This design was run with modified .lib files in place of the original ASAP7 PDK's. Gate delays, capacitances and power were changed (see the excerpt below), so these are not the results of the original ASAP7. The PDK's .lef, .gds and wire RC files are unchanged.

[src/rtl/debounce_channel.sv]
// debounce_channel
//   One debouncer lane: two-flop synchroniser, a stability counter and the
//   registered output level. The output follows the synchronised input only
//   after the input has differed from it for STABLE_CYCLES consecutive clocks.
//
// Ports
//   rst           async active-low reset
//   clk           clock
//   signal_input  raw asynchronous level
//   signal_output debounced, clk-synchronous level
//   busy          1 while a candidate change is being qualified (cnt != 0)
module debounce_channel #(
    parameter int STABLE_CYCLES = 16
) (
    input  logic rst,
    input  logic clk,
    input  logic signal_input,
    output logic signal_output,
    output logic busy
);

    localparam int CNT_WIDTH = (STABLE_CYCLES > 1) ? $clog2(STABLE_CYCLES) : 1;
    localparam logic [CNT_WIDTH-1:0] CNT_MAX = CNT_WIDTH'(STABLE_CYCLES - 1);

    logic                 sync0;
    logic                 sync1;
    logic [CNT_WIDTH-1:0] cnt;

    always_ff @(posedge clk or negedge rst) begin
        if (!rst) begin
            sync0         <= 1'b0;
            sync1         <= 1'b0;
            cnt           <= '0;
            signal_output <= 1'b0;
        end else begin
            sync0 <= signal_input;
            sync1 <= sync0;
            // Any return to the current output level discards the candidate,
            // so short pulses never accumulate across separate glitches.
            if (sync1 == signal_output) begin
                cnt <= '0;
            end else if (cnt == CNT_MAX) begin
                signal_output <= sync1;
                cnt           <= '0;
            end else begin
                cnt <= cnt + CNT_WIDTH'(1);
            end
        end
    end

    // Derived from a register only; no path from signal_input.
    assign busy = (cnt != '0);

endmodule

[src/rtl/input_debouncer.sv]
// input_debouncer
//   Multi-channel debouncer for front-panel buttons/switches. Each bit is an
//   independent debounce_channel; this level only fans the buses out/in.
//
// Ports
//   rst           async active-low reset
//   clk           clock
//   signal_input  [SIGNAL_NUM] raw asynchronous inputs
//   signal_output [SIGNAL_NUM] debounced levels for the edge detector
//   busy          [SIGNAL_NUM] per-channel qualification in progress
module input_debouncer #(
    parameter int SIGNAL_NUM    = 8,
    parameter int STABLE_CYCLES = 16
) (
    input  logic                  rst,
    input  logic                  clk,
    input  logic [SIGNAL_NUM-1:0] signal_input,
    output logic [SIGNAL_NUM-1:0] signal_output,
    output logic [SIGNAL_NUM-1:0] busy
);

    for (genvar g = 0; g < SIGNAL_NUM; g++) begin : g_ch
        debounce_channel #(
            .STABLE_CYCLES(STABLE_CYCLES)
        ) u_ch (
            .rst          (rst),
            .clk          (clk),
            .signal_input (signal_input[g]),
            .signal_output(signal_output[g]),
            .busy         (busy[g])
        );
    end

endmodule

[config.mk]
export PLATFORM = asap7
export DESIGN_NAME = input_debouncer
export DESIGN_NICKNAME = d
export VERILOG_FILES = /design/src/rtl/debounce_channel.sv /design/src/rtl/input_debouncer.sv
export SDC_FILE = /design/constraint.sdc
export NUM_CORES = 1
export LEC_CHECK = 0
export BUFFER_PORTS_ARGS = -buffer_cell BUFx4_ASAP7_75t_R
export CAP_MARGIN = 20
export CORE_MARGIN = 1
export CORE_UTILIZATION = 35
export CORNER = TC
export DETAILED_ROUTE_END_ITERATION = 8
export PLACE_DENSITY = 0.53
export SETUP_SLACK_MARGIN = 50.0
export SYNTH_ARGS = -nofsm -noshare
export SYNTH_HDL_FRONTEND = slang
export SYNTH_SLANG_ARGS = --single-unit
export TC_NLDM_LIB_FILES = /design/modified/asap7sc7p5t_AO_RVT_TT_nldm_211120.lib /design/modified/asap7sc7p5t_INVBUF_RVT_TT_nldm_220122.lib /design/modified/asap7sc7p5t_OA_RVT_TT_nldm_211120.lib /design/modified/asap7sc7p5t_SIMPLE_RVT_TT_nldm_211120.lib /design/modified/asap7sc7p5t_SEQ_RVT_TT_nldm_220123.lib
[constraint.sdc]
# times in ps, capacitances in fF
create_clock -name clk -period 315 [get_ports clk]
set_input_delay 0 -clock clk [delete_from_list [all_inputs] [get_ports clk]]
set_output_delay 0 -clock clk [all_outputs]
set_load 0.5 [all_outputs]
[asap7_excerpts/config.mk]
# Excerpt of asap7/config.mk
# The design's config.mk overrides what is set with ?=.
export DONT_USE_CELLS          = *x1p*_ASAP7* *xp*_ASAP7*
export DONT_USE_CELLS          += SDF* ICG*
export IO_PLACER_H             ?= M4
export IO_PLACER_V             ?= M5
export MIN_ROUTING_LAYER       ?= M2
export MIN_CLK_ROUTING_LAYER   ?= M4
export MAX_ROUTING_LAYER       ?= M7
[asap7_excerpts/tech.lef]
# Excerpt of asap7/lef/asap7_tech_1x_201209.lef
LAYER M1
  TYPE ROUTING ;
  DIRECTION VERTICAL ;
  PITCH 0.036 ;
  WIDTH 0.018 ;
END M1
LAYER M2
  TYPE ROUTING ;
  DIRECTION HORIZONTAL ;
  WIDTH 0.018 ;
  PITCH 0.045 0.036 ;
END M2
LAYER M3
  TYPE ROUTING ;
  DIRECTION VERTICAL ;
  PITCH 0.036 ;
  WIDTH 0.018 ;
END M3
LAYER M4
  TYPE ROUTING ;
  DIRECTION HORIZONTAL ;
  PITCH 0.048 ;
  WIDTH 0.024 ;
END M4
LAYER M5
  TYPE ROUTING ;
  DIRECTION VERTICAL ;
  PITCH 0.048 ;
  WIDTH 0.024 ;
END M5
LAYER M6
  TYPE ROUTING ;
  DIRECTION HORIZONTAL ;
  PITCH 0.064 ;
  WIDTH 0.032 ;
END M6
LAYER M7
  TYPE ROUTING ;
  DIRECTION VERTICAL ;
  PITCH 0.064 ;
  WIDTH 0.032 ;
  TYPE ROUTING ;
  DIRECTION VERTICAL ;
END M7
# Excerpt of asap7/lef/asap7sc7p5t_28_R_1x_220121a.lef
SITE asap7sc7p5t
  CLASS CORE ;
  SIZE 0.054 BY 0.270 ;
END asap7sc7p5t
[asap7_excerpts/setRC.tcl]
# Excerpt of asap7/setRC.tcl
# Resistance in kohm and capacitance in fF, per um of wire. Final timing uses extracted values instead.
set_layer_rc -layer M2 -resistance 4.62311E-02 -capacitance 1.84542E-01
set_layer_rc -layer M3 -resistance 3.63251E-02 -capacitance 1.53955E-01
set_layer_rc -layer M4 -resistance 2.03083E-02 -capacitance 1.89434E-01
set_layer_rc -layer M5 -resistance 1.93005E-02 -capacitance 1.71593E-01
set_layer_rc -layer M6 -resistance 1.18619E-02 -capacitance 1.76146E-01
set_layer_rc -layer M7 -resistance 1.25311E-02 -capacitance 1.47030E-01
set_wire_rc -signal -resistance 3.23151E-02 -capacitance 1.73323E-01
set_wire_rc -clock -resistance 5.13971E-02 -capacitance 1.44549E-01
[asap7_excerpts/modified/cells.lib]
/* modified .lib: these are not the original PDK's values */
/* Excerpt of the modified library that the flow read. It holds, for a selection of cell families,
   the type with the most instances after synthesis of run 1. Some cells of the worst setup path
   after layout of run 1 are included. Delay tables are given for some arcs of that path, cut to the
   rows and columns near its slews and loads. Where several tables fit an arc's edges, the slowest
   sets its delay; tables that set no delay on this path are left out. Further tables are examples,
   with their first few index points only. All files have the units and conditions of the first.
   Other cells, attributes and tables are omitted. */
/* /design/modified/asap7sc7p5t_INVBUF_RVT_TT_nldm_220122.lib (modified) */
library (asap7sc7p5t_INVBUF_RVT_TT_nldm_211120) {
  delay_model : table_lookup;
  capacitive_load_unit (1,ff);
  leakage_power_unit : "1pW";
  time_unit : "1ps";
  voltage_unit : "1V";
  input_threshold_pct_fall : 50;
  input_threshold_pct_rise : 50;
  nom_voltage : 0.7;
  output_threshold_pct_fall : 50;
  output_threshold_pct_rise : 50;
  slew_lower_threshold_pct_fall : 10;
  slew_lower_threshold_pct_rise : 10;
  slew_upper_threshold_pct_fall : 90;
  slew_upper_threshold_pct_rise : 90;
  lu_table_template (delay_template_7x7_x1) {
    variable_1 : input_net_transition;
    variable_2 : total_output_net_capacitance;
  }
  power_lut_template (power_template_7x7_x1) {
    variable_1 : input_transition_time;
    variable_2 : total_output_net_capacitance;
  }
  cell (BUFx2_ASAP7_75t_R) {
    area : 0.0729;
    leakage_power () {
      value : 204.639;
    }
    pin (Y) {
      direction : output;
      function : "A";
      timing () {
        related_pin : "A";
        timing_sense : positive_unate;
        timing_type : combinational;
        cell_rise (delay_template_7x7_x1) {
          index_1 ("5, 10");
          index_2 ("1.44, 2.88");
          values ( \
            "14.911, 17.8304", \
            "16.4762, 19.3343" \
          );
        }
      }
    }
    pin (A) {
      direction : input;
      capacitance : 0.630449;
      rise_capacitance : 0.630449;
      fall_capacitance : 0.630391;
    }
  }
  cell (INVx1_ASAP7_75t_R) {
    area : 0.04374;
    leakage_power () {
      value : 51.1588;
    }
    pin (Y) {
      direction : output;
      function : "!A";
      timing () {
        related_pin : "A";
        timing_sense : negative_unate;
        timing_type : combinational;
        cell_rise (delay_template_7x7_x1) {
          index_1 ("5, 10, 20");
          index_2 ("0.72, 1.44");
          values ( \
            "7.94322, 11.3174", \
            "10.0043, 13.3583", \
            "13.3322, 17.5589" \
          );
        }
      }
      internal_power () {
        related_pin : "A";
        rise_power (power_template_7x7_x1) {
          index_1 ("5, 10");
          index_2 ("0.72, 1.44, 2.88");
          values ( \
            "0.0838874, 0.0860823, 0.0875651", \
            "0.0802035, 0.0822742, 0.0829083" \
          );
        }
      }
    }
    pin (A) {
      direction : input;
      capacitance : 0.756312;
      rise_capacitance : 0.756312;
      fall_capacitance : 0.755969;
    }
  }
}
/* /design/modified/asap7sc7p5t_OA_RVT_TT_nldm_211120.lib (modified) */
library (asap7sc7p5t_OA_RVT_TT_nldm_211120) {
  lu_table_template (delay_template_7x7_x1) {
    variable_1 : input_net_transition;
    variable_2 : total_output_net_capacitance;
  }
  cell (OA21x2_ASAP7_75t_R) {
    area : 0.10206;
    pin (Y) {
      direction : output;
      function : "(A1 * B) + (A2 * B)";
      timing () {
        related_pin : "B";
        timing_sense : positive_unate;
        timing_type : combinational;
        when : "(A1 * !A2)";
        cell_rise (delay_template_7x7_x1) {
          index_1 ("10, 20, 40");
          index_2 ("1.44, 2.88");
          values ( \
            "34.6448, 40.1956", \
            "38.1009, 43.6428", \
            "44.2358, 49.8449" \
          );
        }
      }
    }
    pin (A1) {
      direction : input;
      capacitance : 0.743277;
      rise_capacitance : 0.733174;
      fall_capacitance : 0.743277;
    }
    pin (A2) {
      direction : input;
      capacitance : 0.783754;
      rise_capacitance : 0.782458;
      fall_capacitance : 0.783754;
    }
    pin (B) {
      direction : input;
      capacitance : 0.767356;
      rise_capacitance : 0.767356;
      fall_capacitance : 0.757249;
    }
  }
  cell (OAI21x1_ASAP7_75t_R) {
    area : 0.11664;
    leakage_power () {
      value : 107.865;
    }
    pin (Y) {
      direction : output;
      function : "(!A1 * !A2) + (!B)";
    }
    pin (A1) {
      direction : input;
      capacitance : 1.49062;
      rise_capacitance : 1.49062;
      fall_capacitance : 1.47005;
    }
    pin (A2) {
      direction : input;
      capacitance : 1.27635;
      rise_capacitance : 1.27635;
      fall_capacitance : 1.27625;
    }
    pin (B) {
      direction : input;
      capacitance : 1.67592;
      rise_capacitance : 1.67306;
      fall_capacitance : 1.67592;
    }
  }
}
/* /design/modified/asap7sc7p5t_SIMPLE_RVT_TT_nldm_211120.lib (modified) */
library (asap7sc7p5t_SIMPLE_RVT_TT_nldm_211120) {
  lu_table_template (delay_template_7x7_x1) {
    variable_1 : input_net_transition;
    variable_2 : total_output_net_capacitance;
  }
  power_lut_template (power_template_7x7_x1) {
    variable_1 : input_transition_time;
    variable_2 : total_output_net_capacitance;
  }
  cell (AND2x2_ASAP7_75t_R) {
    area : 0.08748;
    leakage_power () {
      value : 130.314;
    }
    pin (Y) {
      direction : output;
      function : "(A * B)";
      timing () {
        related_pin : "A";
        timing_sense : positive_unate;
        timing_type : combinational;
        cell_rise (delay_template_7x7_x1) {
          index_1 ("5, 10");
          index_2 ("1.44, 2.88");
          values ( \
            "29.04, 34.3949", \
            "30.8502, 36.189" \
          );
        }
      }
    }
    pin (A) {
      direction : input;
      capacitance : 0.526825;
      rise_capacitance : 0.526825;
      fall_capacitance : 0.512412;
    }
    pin (B) {
      direction : input;
      capacitance : 0.573691;
      rise_capacitance : 0.573367;
      fall_capacitance : 0.573691;
    }
  }
  cell (NAND2x1_ASAP7_75t_R) {
    area : 0.08748;
    leakage_power () {
      value : 97.622;
    }
    pin (Y) {
      direction : output;
      function : "(!A) + (!B)";
      timing () {
        related_pin : "B";
        timing_sense : negative_unate;
        timing_type : combinational;
        cell_rise (delay_template_7x7_x1) {
          index_1 ("40, 80");
          index_2 ("0.72, 1.44");
          values ( \
            "25.4195, 32.1926", \
            "34.5384, 43.896" \
          );
        }
      }
    }
    pin (A) {
      direction : input;
      capacitance : 1.35655;
      rise_capacitance : 1.35655;
      fall_capacitance : 1.30694;
    }
    pin (B) {
      direction : input;
      capacitance : 1.35675;
      rise_capacitance : 1.35471;
      fall_capacitance : 1.35675;
    }
  }
  cell (OR4x1_ASAP7_75t_R) {
    area : 0.10206;
    leakage_power () {
      value : 132.352;
    }
    pin (Y) {
      direction : output;
      function : "(A) + (B) + (C) + (D)";
      timing () {
        related_pin : "C";
        timing_sense : positive_unate;
        timing_type : combinational;
        cell_fall (delay_template_7x7_x1) {
          index_1 ("40, 80");
          index_2 ("1.44, 2.88, 5.76");
          values ( \
            "67.174, 76.5808, 92.3438", \
            "76.0179, 85.792, 101.928" \
          );
        }
      }
    }
    pin (A) {
      direction : input;
      capacitance : 0.751181;
      rise_capacitance : 0.751181;
      fall_capacitance : 0.746547;
    }
    pin (B) {
      direction : input;
      capacitance : 0.695337;
      rise_capacitance : 0.681753;
      fall_capacitance : 0.695337;
    }
    pin (C) {
      direction : input;
      capacitance : 0.690199;
      rise_capacitance : 0.676657;
      fall_capacitance : 0.690199;
    }
    pin (D) {
      direction : input;
      capacitance : 0.714712;
      rise_capacitance : 0.699038;
      fall_capacitance : 0.714712;
    }
  }
  cell (TIEHIx1_ASAP7_75t_R) {
    area : 0.04374;
    leakage_power () {
      value : 0.605015;
    }
    pin (H) {
      direction : output;
      function : "1";
    }
  }
  cell (XOR2x2_ASAP7_75t_R) {
    area : 0.16038;
    leakage_power () {
      value : 342.192;
    }
    pin (Y) {
      direction : output;
      function : "(A * !B) + (!A * B)";
      timing () {
        related_pin : "A";
        timing_sense : positive_unate;
        timing_type : combinational;
        when : "!B";
        cell_rise (delay_template_7x7_x1) {
          index_1 ("5, 10");
          index_2 ("1.44, 2.88");
          values ( \
            "27.9968, 32.7449", \
            "29.4629, 34.2077" \
          );
        }
      }
      internal_power () {
        related_pin : "B";
        when : "!A";
        rise_power (power_template_7x7_x1) {
          index_1 ("5, 10, 20");
          index_2 ("1.44, 2.88, 5.76");
          values ( \
            "0.106952, 0.110297, 0.114572", \
            "0.105438, 0.108968, 0.113303", \
            "0.103933, 0.107076, 0.109593" \
          );
        }
      }
    }
    pin (A) {
      direction : input;
      capacitance : 1.06817;
      rise_capacitance : 0.973411;
      fall_capacitance : 1.06817;
    }
    pin (B) {
      direction : input;
      capacitance : 1.12756;
      rise_capacitance : 1.12756;
      fall_capacitance : 1.11863;
    }
  }
}
/* /design/modified/asap7sc7p5t_SEQ_RVT_TT_nldm_220123.lib (modified) */
library (asap7sc7p5t_SEQ_RVT_TT_nldm_220123) {
  lu_table_template (delay_template_7x7) {
    variable_1 : input_net_transition;
    variable_2 : total_output_net_capacitance;
  }
  power_lut_template (passive_power_template_7x1) {
    variable_1 : input_transition_time;
  }
  cell (DFFASRHQNx1_ASAP7_75t_R) {
    area : 0.37908;
    leakage_power () {
      value : 219.302;
    }
    pin (QN) {
      direction : output;
      function : "IQN";
      timing () {
        related_pin : "CLK";
        timing_sense : non_unate;
        timing_type : rising_edge;
        cell_fall (delay_template_7x7) {
          index_1 ("40, 80, 160");
          index_2 ("2.88, 5.76");
          values ( \
            "71.736, 84.0966", \
            "79.2991, 91.6632", \
            "89.612, 101.976" \
          );
        }
      }
    }
    pin (CLK) {
      direction : input;
      capacitance : 0.50456;
      rise_capacitance : 0.50456;
      fall_capacitance : 0.502595;
      internal_power () {
        when : "(!D * !RESETN * !SETN * !QN)";
        rise_power (passive_power_template_7x1) {
          index_1 ("5, 10");
          values ( \
            "0.154868, 0.153183" \
          );
        }
      }
    }
    pin (D) {
      direction : input;
      capacitance : 0.61223;
      rise_capacitance : 0.61223;
      fall_capacitance : 0.609043;
    }
    pin (RESETN) {
      direction : input;
      capacitance : 0.806371;
      rise_capacitance : 0.806371;
      fall_capacitance : 0.803683;
    }
    pin (SETN) {
      direction : input;
      capacitance : 1.1766;
      rise_capacitance : 1.17419;
      fall_capacitance : 1.1766;
    }
    ff (IQN,IQNN) {
      clear : "!SETN";
      clocked_on : "CLK";
      next_state : "!D";
      preset : "!RESETN";
    }
  }
}
Results with the modified .lib:
# Use of the excerpt's cells after synthesis of run 1
[synth_cells_by_type]
columns = ["cell", "count", "total_area_um2"]
rows = [
  ["DFFASRHQNx1", 56, 21.228],
  ["INVx1", 32, 1.400],
  ["XOR2x2", 16, 2.566],
  ["AND2x2", 16, 1.400],
  ["NAND2x1", 16, 1.400],
  ["BUFx2", 16, 1.166],
  ["OAI21x1", 8, 0.933],
  ["OA21x2", 8, 0.816],
  ["OR4x1", 8, 0.816],
  ["TIEHIx1", 1, 0.044],
  ["types not in the excerpt (4)", 32, 2.960],
  ["total", 209, 34.730],
]

# Slew, load and delay along the final worst setup path of run 1
# Loads are pin plus wire capacitance. Wire resistance can move a delay away from a plain table lookup.
[layout_path_start]
kind = "register to register"
launch_clock_arrival_ps = 52.3
[layout_arcs]
columns = ["cell", "pins", "edge_in_out", "wire_delay_in_ps", "in_slew_ps", "fanout", "load_cap_fF", "cell_delay_ps"]
rows = [
  ["DFFASRHQNx1", "CLK -> QN", "rise -> fall", 0.0, 45.8, 5, 4.85, 81.1],
  ["OR4x1", "C -> Y", "fall -> fall", 0.3, 49.3, 3, 3.01, 79.3],
  ["NAND2x1", "B -> Y", "fall -> rise", 0.3, 43.9, 1, 0.87, 27.7],
  ["OA21x2", "B -> Y", "rise -> rise", 0.1, 30.9, 1, 0.69, 38.5],
]
[layout_path_end]
arrival_time_ps = 279.7
t_required_ps = 350.9
slack_ps = 71.2

Results with the modified .lib:
==> results of run 1 <==
==> power by group <==
group / internal, mW / switching [mW]
Sequential: 0.0879 / 0.0160
Combinational: 0.0232 / 0.0237
Clock: 0.0166 / 0.0687
Total: 0.128 / 0.108
==> sequential cells by signal, summed over array words and instances, names as in the netlist <==
register                 count
g_ch.u_ch.sync0              8
g_ch.u_ch.cnt               32
g_ch.u_ch.sync1              8
g_ch.u_ch.signal_output      8
==> tightest hold or removal path: stages <==
cell,delay (ps)
BUFx2,13
BUFx2,15
BUFx2,15
BUFx4,20
BUFx2,15
==> kinds of logic after synthesis <==
family                 Yosys count  share of synthesized area, %
AO/OA/AOI/OAI                   16                          5.04
XOR/XNOR                        16                          7.39
buffers and inverters           48                          7.39
flip-flops                      56                          61.1
other                            1                         0.126
AND/OR/NAND/NOR                 72                          18.9
==> worst max-delay path by stage <==
| stage | cells after the start | slack [ps] | from | endpoint |
|---|---|---|---|---|
| after detailed placement | 3 | 75 | g_ch[7].u_ch.cnt[0]$_DFF_PN0_ | g_ch[7].u_ch.signal_output$_DFFE_PN0P_ |
| final | 3 | 71 | g_ch[3].u_ch.cnt[1]$_DFF_PN0_ | g_ch[3].u_ch.signal_output$_DFFE_PN0P_ |
| after global routing | 3 | 64 | g_ch[3].u_ch.cnt[1]$_DFF_PN0_ | g_ch[3].u_ch.signal_output$_DFFE_PN0P_ |
| after CTS | 3 | 70 | g_ch[3].u_ch.cnt[1]$_DFF_PN0_ | g_ch[3].u_ch.signal_output$_DFFE_PN0P_ |
| after floorplan | 3 | 84 | g_ch[2].u_ch.cnt[0]$_DFF_PN0_ | g_ch[2].u_ch.signal_output$_DFFE_PN0P_ |
| after global placement | 3 | 76 | g_ch[5].u_ch.cnt[0]$_DFF_PN0_ | g_ch[5].u_ch.signal_output$_DFFE_PN0P_ |
==> cell usage in the layout (no fill, tap or decap), types with 16 or more instances in the layout <==
master | Yosys | routed
NAND2x1 | 16 | 16
XOR2x2 | 16 | 16
BUFx2 | 16 | 43
INVx1 | 32 | 32
DFFASRHQNx1 | 56 | 56
AND2x2 | 16 | 16
TIEHIx1 | 1 | 56
AND3x1 | 16 | 16
BUFx4 | 0 | 25
==> metal layers <==
layer  global-route usage, %  up-vias  routed length (um)
M1                         -      811                   -
M2                      9.31     1170                 190
M3                      8.58       66                 226
M4                      1.84       18                  28
M5                      1.61        0                  19
M6                         0        0                   0
M7                         0        -                   0
==> through the flow <==
stage	area, sq um	instances	utilization [%]	power, mW	setup slack, ps
finish	44.0	391	45.9	0.236	71.2
global route	44.0	391	45.9	0.250	64.3
CTS	43.8	387	45.6	0.240	70.5
detailed placement	40.6	345	42.3	0.149	75.1
global placement	40.6	345	42.3	0.149	75.9
floorplan	37.1	264	-	0.137	84.1
==> cell usage after synthesis (all sizes together) <==
master / count
INV: 32
BUF: 16
OA21: 8
OR3: 8
AND4: 8
AND2: 16
TIEHI: 1
OR4: 8
DFFASRHQN: 56
XOR2: 16
OAI21: 8
NAND2: 16
AND3: 16
==> cell type report <==
cell class	instances	area share, %
sequential	56	48.2
tap	72	4.77
inverter	32	3.18
multi-input combinational	104	24.7
timing repair buffer	63	12.1
clock inverter	2	0.265
clock buffer	6	1.22
tie	56	5.56
==> run summary, run 1 <==
Die X: 12.0 um
CP max stage delay: 81 ps
cts repair resizes: 0
Synth cell types: 14
final setup vio count: 0
drt initial violations: 32
PwrDens: 5360 mW/mm^2
R2R Path Start: g_ch[3].u_ch.cnt[1]$_DFF_PN0_
Hold-fix buffers, CTS: 34
chip height: 12.0 um
Final GP Congestion: 0.497
Synth area leader: DFFASRHQNx1
WHS Endpoint: g_ch[7].u_ch.sync0$_DFF_PN0_
Pins Over Slew Limit: 0
Clock Latency Late Sink: 53 ps
Hold Fails Final Rpt: 0
sequential cell area: 21.2 sq um
CP Max Fanout: 5
period utilization: 77.4%
CTS tree: built
number of global-route vias before repair: 1935
Final HPWL DP: 300 um
Via-to-Cell Ratio: 5.28
Tightest Hold Check Type: in2reg
Layout Skew: 5.83 ps
DRC: 0
largest net degree at the start of global routing: 57
core box area: 96.1 sq um
final WL: 465 um
Min-Delay Startpoint: signal_input[7]
largest cells by area after synthesis: DFFASRHQNx1, XOR2x2, AND2x2, AND3x1, INVx1
status: finished clean
#FFs+latches synth: 56
Synth top area share: 61.1%
clock tree root driver cell: BUFx2
vias: 2065
FMAX: 4100 MHz
CP Capture Type: register
R2R Path End: g_ch[3].u_ch.signal_output$_DFFE_PN0P_
critical path class: reg2reg
Cell Area, Synth: 34.7 sq um
FF-to-FF setup slack: 71 ps
leak pwr: 29.4 nW
htree depth: 2
Initial Utilization: 36.2%
Fill cells: 516
1st-pass router iterations: 2
Multi-input gate area: 10.9 sq um
# clock sinks: 56
DR WL/cell: 1.19 um
unrepaired setup endpoints after global routing: false
ratio of cells with drive above 1 in the final layout: 35.7%
Setup TNS Final: 0 ps
floorplan row count: 36
global-route usage over all layers: 4.33%
Post-Synthesis Cells: 209
synthesis-to-layout area growth: 26.8%
IR drop worst, VDD: 1.82 mV
Max-Cap Viols: 0
total die area: 143 sq um
Top Ports: 26
critical path required time: 351 ps
Critical Path, Cell by Cell: OR4x1, NAND2x1, OA21x2
nets: 328
synth warn: 1
Num CTS Buffers: 5
Reg2Reg Depth: 3
smallest hold slack: 3.87 ps
clock-pin slew on the worst setup and hold paths: 46 ps
aggregate global routing overflow: 0
post-route ant nets: 0
clk buf depth: 2
Slew headroom: 29.0%
post-synthesis average cell area: 0.166 sq um
first-pass GRT wire length: 800 um
slowest CP cell: DFFASRHQNx1
Startpoint Class: register
worst slew pin tran: 227 ps
setup bufs post-CTS: 0
fin crit period: 244 ps
worst path arrival time: 280 ps
IO buf count: 25
hold path depth: 5
worst path bufs/invs: 0
CP delay by family, top: simple AND/OR/NAND/NOR gates
sequential fraction of the synthesis area: 61.1%
Ant. Diodes: 0
(Power assumes the default switching activity.)
==> run 2: changes to the inputs <==
--- a/config.mk
+++ b/config.mk
@@ -5,13 +5,14 @@
 export SDC_FILE = /design/constraint.sdc
 export NUM_CORES = 1
 export LEC_CHECK = 0
+export ABC_AREA = 1
 export BUFFER_PORTS_ARGS = -buffer_cell BUFx4_ASAP7_75t_R
 export CAP_MARGIN = 20
 export CORE_MARGIN = 1
 export CORE_UTILIZATION = 35
 export CORNER = TC
 export DETAILED_ROUTE_END_ITERATION = 8
-export PLACE_DENSITY = 0.53
+export PLACE_DENSITY = 0.52
 export SETUP_SLACK_MARGIN = 50.0
 export SYNTH_ARGS = -nofsm -noshare
 export SYNTH_HDL_FRONTEND = slang
==> constraint.sdc (replaced) <==
# times in ps, capacitances in fF
create_clock -name clk -period 225 [get_ports clk]
set_input_delay 0 -clock clk [delete_from_list [all_inputs] [get_ports clk]]
set_output_delay 0 -clock clk [all_outputs]
set_load 0.5 [all_outputs]
Results with the modified .lib:
==> run 2 against run 1 <==
Compared with the run above:
- global-route usage is 0.67 points higher
- count of clock-buffer cells in the layout is 2 higher
- routed wire length is 33% higher
- clock power is 77% higher
- first-iteration DRC count is 28% lower
- cell area is 39% higher
- via count is 22% higher
- register-to-register slack worse by 49 ps
- largest cell class unchanged
==> run summary, run 2 <==
status: finished clean
DR WL/cell: 1.19 um
post-synthesis average cell area: 0.163 sq um
Hold Fails Final Rpt: 0
synthesis-to-layout area growth: 50.4%
aggregate global routing overflow: 0
cell area after layout: 61.1 sq um
Final HPWL DP: 367 um
Top Ports: 26
largest cells by area after synthesis: DFFASRHQNx1, NOR2x1, NOR3x1, NOR3x2, AOI21x1
1st-pass router iterations: 3
unrepaired setup endpoints after global routing: true
global-route usage over all layers: 5.00%
leak pwr: 61.4 nW
Pins Over Slew Limit: 0
CP Capture Type: output port
total die area: 163 sq um
slowest CP cell: DFFASRHQNx1
vias: 2521
Final GP Congestion: 0.488
Slew headroom: 25.8%
Clock Latency Late Sink: 53 ps
dpl cells: 402
clk buf depth: 2
Synth area leader: DFFASRHQNx1
top post-synthesis cells by count: DFFASRHQNx1, INVx1, NOR2x1
sequential fraction of the synthesis area: 52.3%
largest net degree at the start of global routing: 57
most common cell after layout, fill and taps aside: BUFx3
final cell count without fillers: 521
top-count cell post-synth: DFFASRHQNx1
Critical Path, Cell by Cell: BUFx6f, NAND2x2, OR3x1, BUFx5
FMAX: 4710 MHz
Ant. Diodes: 0
clock-pin slew on the worst setup and hold paths: 28 ps
period utilization: 94.5%
DRC: 0
Layout Skew: 3.96 ps
nets: 452
async set or reset register ratio after synthesis: 100%
first-pass GRT wire length: 1090 um
PwrDens: 7010 mW/mm^2
Post-Synthesis Cells: 249
critical path required time: 225 ps
commonest non-fill, non-tap cells in the layout: BUFx3, DFFASRHQNx1, TIEHIx1, NOR2x1, BUFx2
CP Max Fanout: 2
CP max stage delay: 59 ps
Cell Area, Synth: 40.6 sq um
Die X: 12.8 um
total power: 429 uW
most flop-heavy register: g_ch.u_ch.cnt
ratio of cells with drive above 1 in the final layout: 46.5%
critical path class: reg2out
Num CTS Buffers: 5
Tightest Hold Check Type: in2reg
final setup vio count: 0
clock tree root driver cell: BUFx4
Via-to-Cell Ratio: 4.84
final WL: 619 um
worst slew pin tran: 238 ps
max reg flops: 32
IO buf count: 25
floorplan row count: 39
# clock sinks: 56
synth warn: 1
chip height: 12.8 um
top_reg_cell synth: DFFASRHQNx1
worst path arrival time: 213 ps
post-route ant nets: 0
core box area: 113 sq um
Startpoint Class: register
CTS tree: built
DP Area: 47.6 sq um
Initial Utilization: 36.1%
drt initial violations: 23
#FFs+latches synth: 56
Synth cell types: 16
IR drop worst, VDD: 3.42 mV
htree depth: 2
Max-Cap Viols: 0
Setup TNS Final: 0 ps
number of global-route vias before repair: 2615
fin crit period: 213 ps
Synth top area share: 52.3%
-- run 2: changes by cell type in the layout (fill, tap and decap cells not counted), sizes merged, moves of 14 or more --
cell   delta
AND3     -16
XOR2     -16
AND2     -16
INV      +14
NOR3     +24
BUF      +86
NOR2     +48
AOI21    +16
-- run 2: area by class of cell --
type,count,area (sq um)
tie cells,56,2.45
clock buffers,8,1.08
fillers,592,51.5
repair buffers,147,15.1
multi-input cells,128,16.4
flip-flops and latches,56,21.2
inverters,48,2.52
well taps,78,2.27
-- run 2: final timing paths --
kind                                               startpoint                                      to  slack (ps)  cells past startpoint
worst max-delay path            g_ch[1].u_ch.cnt[0]$_DFF_PN0_                                 busy[1]          12                      4
worst min-delay path                          signal_input[6]            g_ch[6].u_ch.sync0$_DFF_PN0_           8                      5
worst max register to register  g_ch[1].u_ch.cnt[0]$_DFF_PN0_  g_ch[1].u_ch.signal_output$_DFFE_PN0P_          23                      8
worst min register to register   g_ch[1].u_ch.sync0$_DFF_PN0_            g_ch[1].u_ch.sync1$_DFF_PN0_          42                      1
max in group asynchronous                                 rst           g_ch[0].u_ch.cnt[1]$_DFF_PN0_         153                      3
min in group asynchronous                                 rst  g_ch[2].u_ch.signal_output$_DFFE_PN0P_          21                      3
-- run 2: routing by layer --
metal	vias to the layer above	share of wire, %	routed length [um]	GRT usage, %
M4	20	5.3	33	1.72
M3	58	56	347	11.2
M7	-	0	0	0
M2	1397	36	221	9.75
M6	0	0	0	0
M5	0	2.7	17	1.61
M1	1046	-	-	-
-- run 2: logic make-up (layout without fill, tap and decap cells) --
kind of cell	Yosys count	in the layout	share of synthesized area, %
buffers and inverters	64	203	8.58
and+or+nand+nor	96	96	29.3
other	1	56	0.108
xor gates and xnor gates	8	8	3.45
DFF	56	56	52.3
AOI/OAI and AO/OA	24	24	6.32
-- run 2: critical path, delay by kind of cell, from the launching register on --
family	cells	cell delay [ps]
AND/OR/NAND/NOR	2	58
buffers and inverters	2	42
flip-flops	1	59
-- run 2: through the flow --
| stage | setup slack, ps | hold WS [ps] | utilization [%] |
|---|---|---|---|
| detailed placement | 19.5 | 10.4 | 42.3 |
| global placement | 23.4 | 10.3 | 42.3 |
| floorplan | 25.4 | -19.5 | - |
| finish | 12.5 | 8.40 | 54.3 |
| CTS | 8.07 | 6.22 | 51.6 |
| global route | 4.42 | 5.79 | 54.3 |
-- run 2: power by group --
part / internal (mW) / switching [mW] / total, mW
logic: 0.0529 / 0.0918 / 0.145
registers: 0.122 / 0.0108 / 0.133
clock network: 0.0513 / 0.0992 / 0.151
total: 0.227 / 0.202 / 0.429
-- run 2: repair_timing --
item,4_1_cts,5_1_grt
gates cloned,0,0
endpoints found under the setup margin,39,42
hold buffers,34,0
gates resized for setup,48,31
setup buffers,57,20
hold endpoints to repair,64,0
pin swaps,38,36
==> run 3: changes to the inputs <==
--- a/config.mk
+++ b/config.mk
@@ -8,12 +8,13 @@
 export ABC_AREA = 1
 export BUFFER_PORTS_ARGS = -buffer_cell BUFx4_ASAP7_75t_R
 export CAP_MARGIN = 20
-export CORE_MARGIN = 1
+export CORE_MARGIN = 0.75
 export CORE_UTILIZATION = 35
 export CORNER = TC
 export DETAILED_ROUTE_END_ITERATION = 8
 export PLACE_DENSITY = 0.52
 export SETUP_SLACK_MARGIN = 50.0
+export SKIP_LAST_GASP = 1
 export SYNTH_ARGS = -nofsm -noshare
 export SYNTH_HDL_FRONTEND = slang
 export SYNTH_SLANG_ARGS = --single-unit
==> constraint.sdc (replaced) <==
# times in ps, capacitances in fF
create_clock -name clk -period 225 [get_ports clk]
set_input_delay 0 -clock clk [delete_from_list [all_inputs] [get_ports clk]]
set_output_delay 0 -clock clk [all_outputs]
set_load 5 [all_outputs]
Results with the modified .lib:
==> run 3 against run 2 <==
Compared with the run above:
- global-route usage rose by 0.51 points
- cell count is 1.2% lower
- worst setup slack worse by 2.5 ps
- routed wire length fell by 0.97%
- largest power group is now combinational logic
==> run summary, run 3 (synthesis gave the netlist of run 2 again) <==
total power: 409 uW
Final HPWL DP: 373 um
PwrDens: 6880 mW/mm^2
Clock Latency Late Sink: 51 ps
first-pass GRT wire length: 1110 um
Startpoint Class: register
largest net degree at the start of global routing: 57
drt initial violations: 43
Layout Skew: 3.30 ps
M4 wire len: 33 um
DR WL/cell: 1.19 um
switch share: 49.5%
htree depth: 2
P_int: 206 uW
Tightest Hold Check Type: in2reg
clock tree root driver cell: BUFx4
Fill cells: 606
ratio of cells with drive above 1 in the final layout: 46.5%
hold path depth: 5
Top Ports: 26
DR WL M3: 331 um
Initial Utilization: 35.9%
Max-Cap Viols: 0
status: finished clean
Via-to-Cell Ratio: 4.86
Min-Delay Startpoint: signal_input[1]
unrepaired setup endpoints after global routing: true
R2R Path Start: g_ch[2].u_ch.cnt[1]$_DFF_PN0_
CP Capture Type: output port
synthesis-to-layout area growth: 46.4%
# clock sinks: 56
IO buf count: 25
Ant. Diodes: 0
Die X: 12.3 um
final setup vio count: 0
Clock power frac: 31.7%
Pins Over Slew Limit: 0
sequential cell area: 21.2 sq um
Setup TNS Final: 0 ps
vias: 2501
worst slew pin tran: 249 ps
DRC: 0
period utilization: 95.6%
aggregate global routing overflow: 0
Critical Path, Cell by Cell: NAND2x1, OR3x1, BUFx5
IR drop worst, VDD: 3.29 mV
WHS Endpoint: g_ch[1].u_ch.sync0$_DFF_PN0_
post-route ant nets: 0
Reg2Reg Depth: 5
critical path required time: 225 ps
Comb pwr share: 35.6%
core box area: 113 sq um
global-route usage over all layers: 5.50%
max reg flops: 32
leak pwr: 56.8 nW
1st-pass router iterations: 2
chip height: 12.3 um
smallest hold slack: 8.89 ps
most flop-heavy register: g_ch.u_ch.cnt
R2R Path End: g_ch[2].u_ch.cnt[3]$_DFF_PN0_
FMAX: 4650 MHz
Multi-input gate area: 16.4 sq um
floorplan row count: 39
Slew headroom: 22.1%
clk buf depth: 2
nets: 446
CTS tree: built
CP max stage delay: 63 ps
top layer in use: M5
FF-to-FF setup slack: 38 ps
worst path arrival time: 215 ps
Hold Fails Final Rpt: 0
final core occ: 52.5%
total die area: 151 sq um
CP Max Fanout: 2
number of global-route vias before repair: 2610
M2 WL: 234 um
Final GP Congestion: 0.503
Seq pwr share: 32.7%
clock-pin slew on the worst setup and hold paths: 28 ps
sw power: 203 uW
final WL: 613 um
critical path class: reg2out
Num CTS Buffers: 5
fin crit period: 215 ps
slowest CP cell: DFFASRHQNx1
commonest non-fill, non-tap cells in the layout: DFFASRHQNx1, TIEHIx1, BUFx3, NOR2x1, BUFx2
run 3: power by group through the flow:
stage               logic, mW  clock network, mW  registers (mW)
global route            0.153              0.142           0.135
floorplan              0.0674                  0           0.159
CTS                     0.140              0.134           0.134
finish                  0.146              0.129           0.134
global placement       0.0992                  0           0.146
detailed placement     0.0992                  0           0.146
run 3: critical path, delay by kind of cell, from the launching register on:
kind | cells | cell delay, ps
buffers and inverters | 1 | 25
flip-flops | 1 | 63
AND/OR/NAND/NOR | 2 | 74
run 3: through the flow:
step                worst slack, ps  cell area, sq um  instances
floorplan                      25.4              43.1        304
global route                   2.62              59.4        515
finish                         9.99              59.4        515
detailed placement             20.7              47.6        402
CTS                            8.23              57.9        504
global placement               23.2              47.6        402
run 3: how the worst max path moves through the flow:
stage                                    end                           from
2_1_floorplan  g_ch[1].u_ch.cnt[3]$_DFF_PN0_  g_ch[1].u_ch.cnt[0]$_DFF_PN0_
5_1_grt                              busy[7]  g_ch[7].u_ch.cnt[0]$_DFF_PN0_
6_report                             busy[7]  g_ch[7].u_ch.cnt[0]$_DFF_PN0_
3_3_place_gp   g_ch[1].u_ch.cnt[1]$_DFF_PN0_  g_ch[1].u_ch.cnt[1]$_DFF_PN0_
4_1_cts                              busy[5]  g_ch[5].u_ch.cnt[0]$_DFF_PN0_
3_5_place_dp   g_ch[3].u_ch.cnt[1]$_DFF_PN0_  g_ch[3].u_ch.cnt[1]$_DFF_PN0_
run 3: cell type report:
| type | instances | share of cell area (%) |
|---|---|---|
| flip-flops and latches | 56 | 35.7 |
| multi-input cells | 128 | 27.7 |
| repair buffers | 141 | 23.0 |
| inverters | 48 | 4.29 |
| tie cells | 56 | 4.12 |
| well taps | 78 | 3.83 |
| clock buffers | 8 | 1.40 |
run 3: metal layers:
metal	GRT usage [%]	vias to the layer above
M3	12.2	61
M6	0	0
M4	1.81	14
M5	1.21	0
M2	11.5	1392
M7	0	-
M1	-	1034
run 3: repair_timing:
item / CTS / global route
setup buffers: 60 / 11
endpoints found under the setup margin: 42 / 48
gates resized for setup: 49 / 18
hold endpoints to repair: 64 / 0
pin swaps: 44 / 21
cloned: 0 / 0
hold buffers: 34 / 0
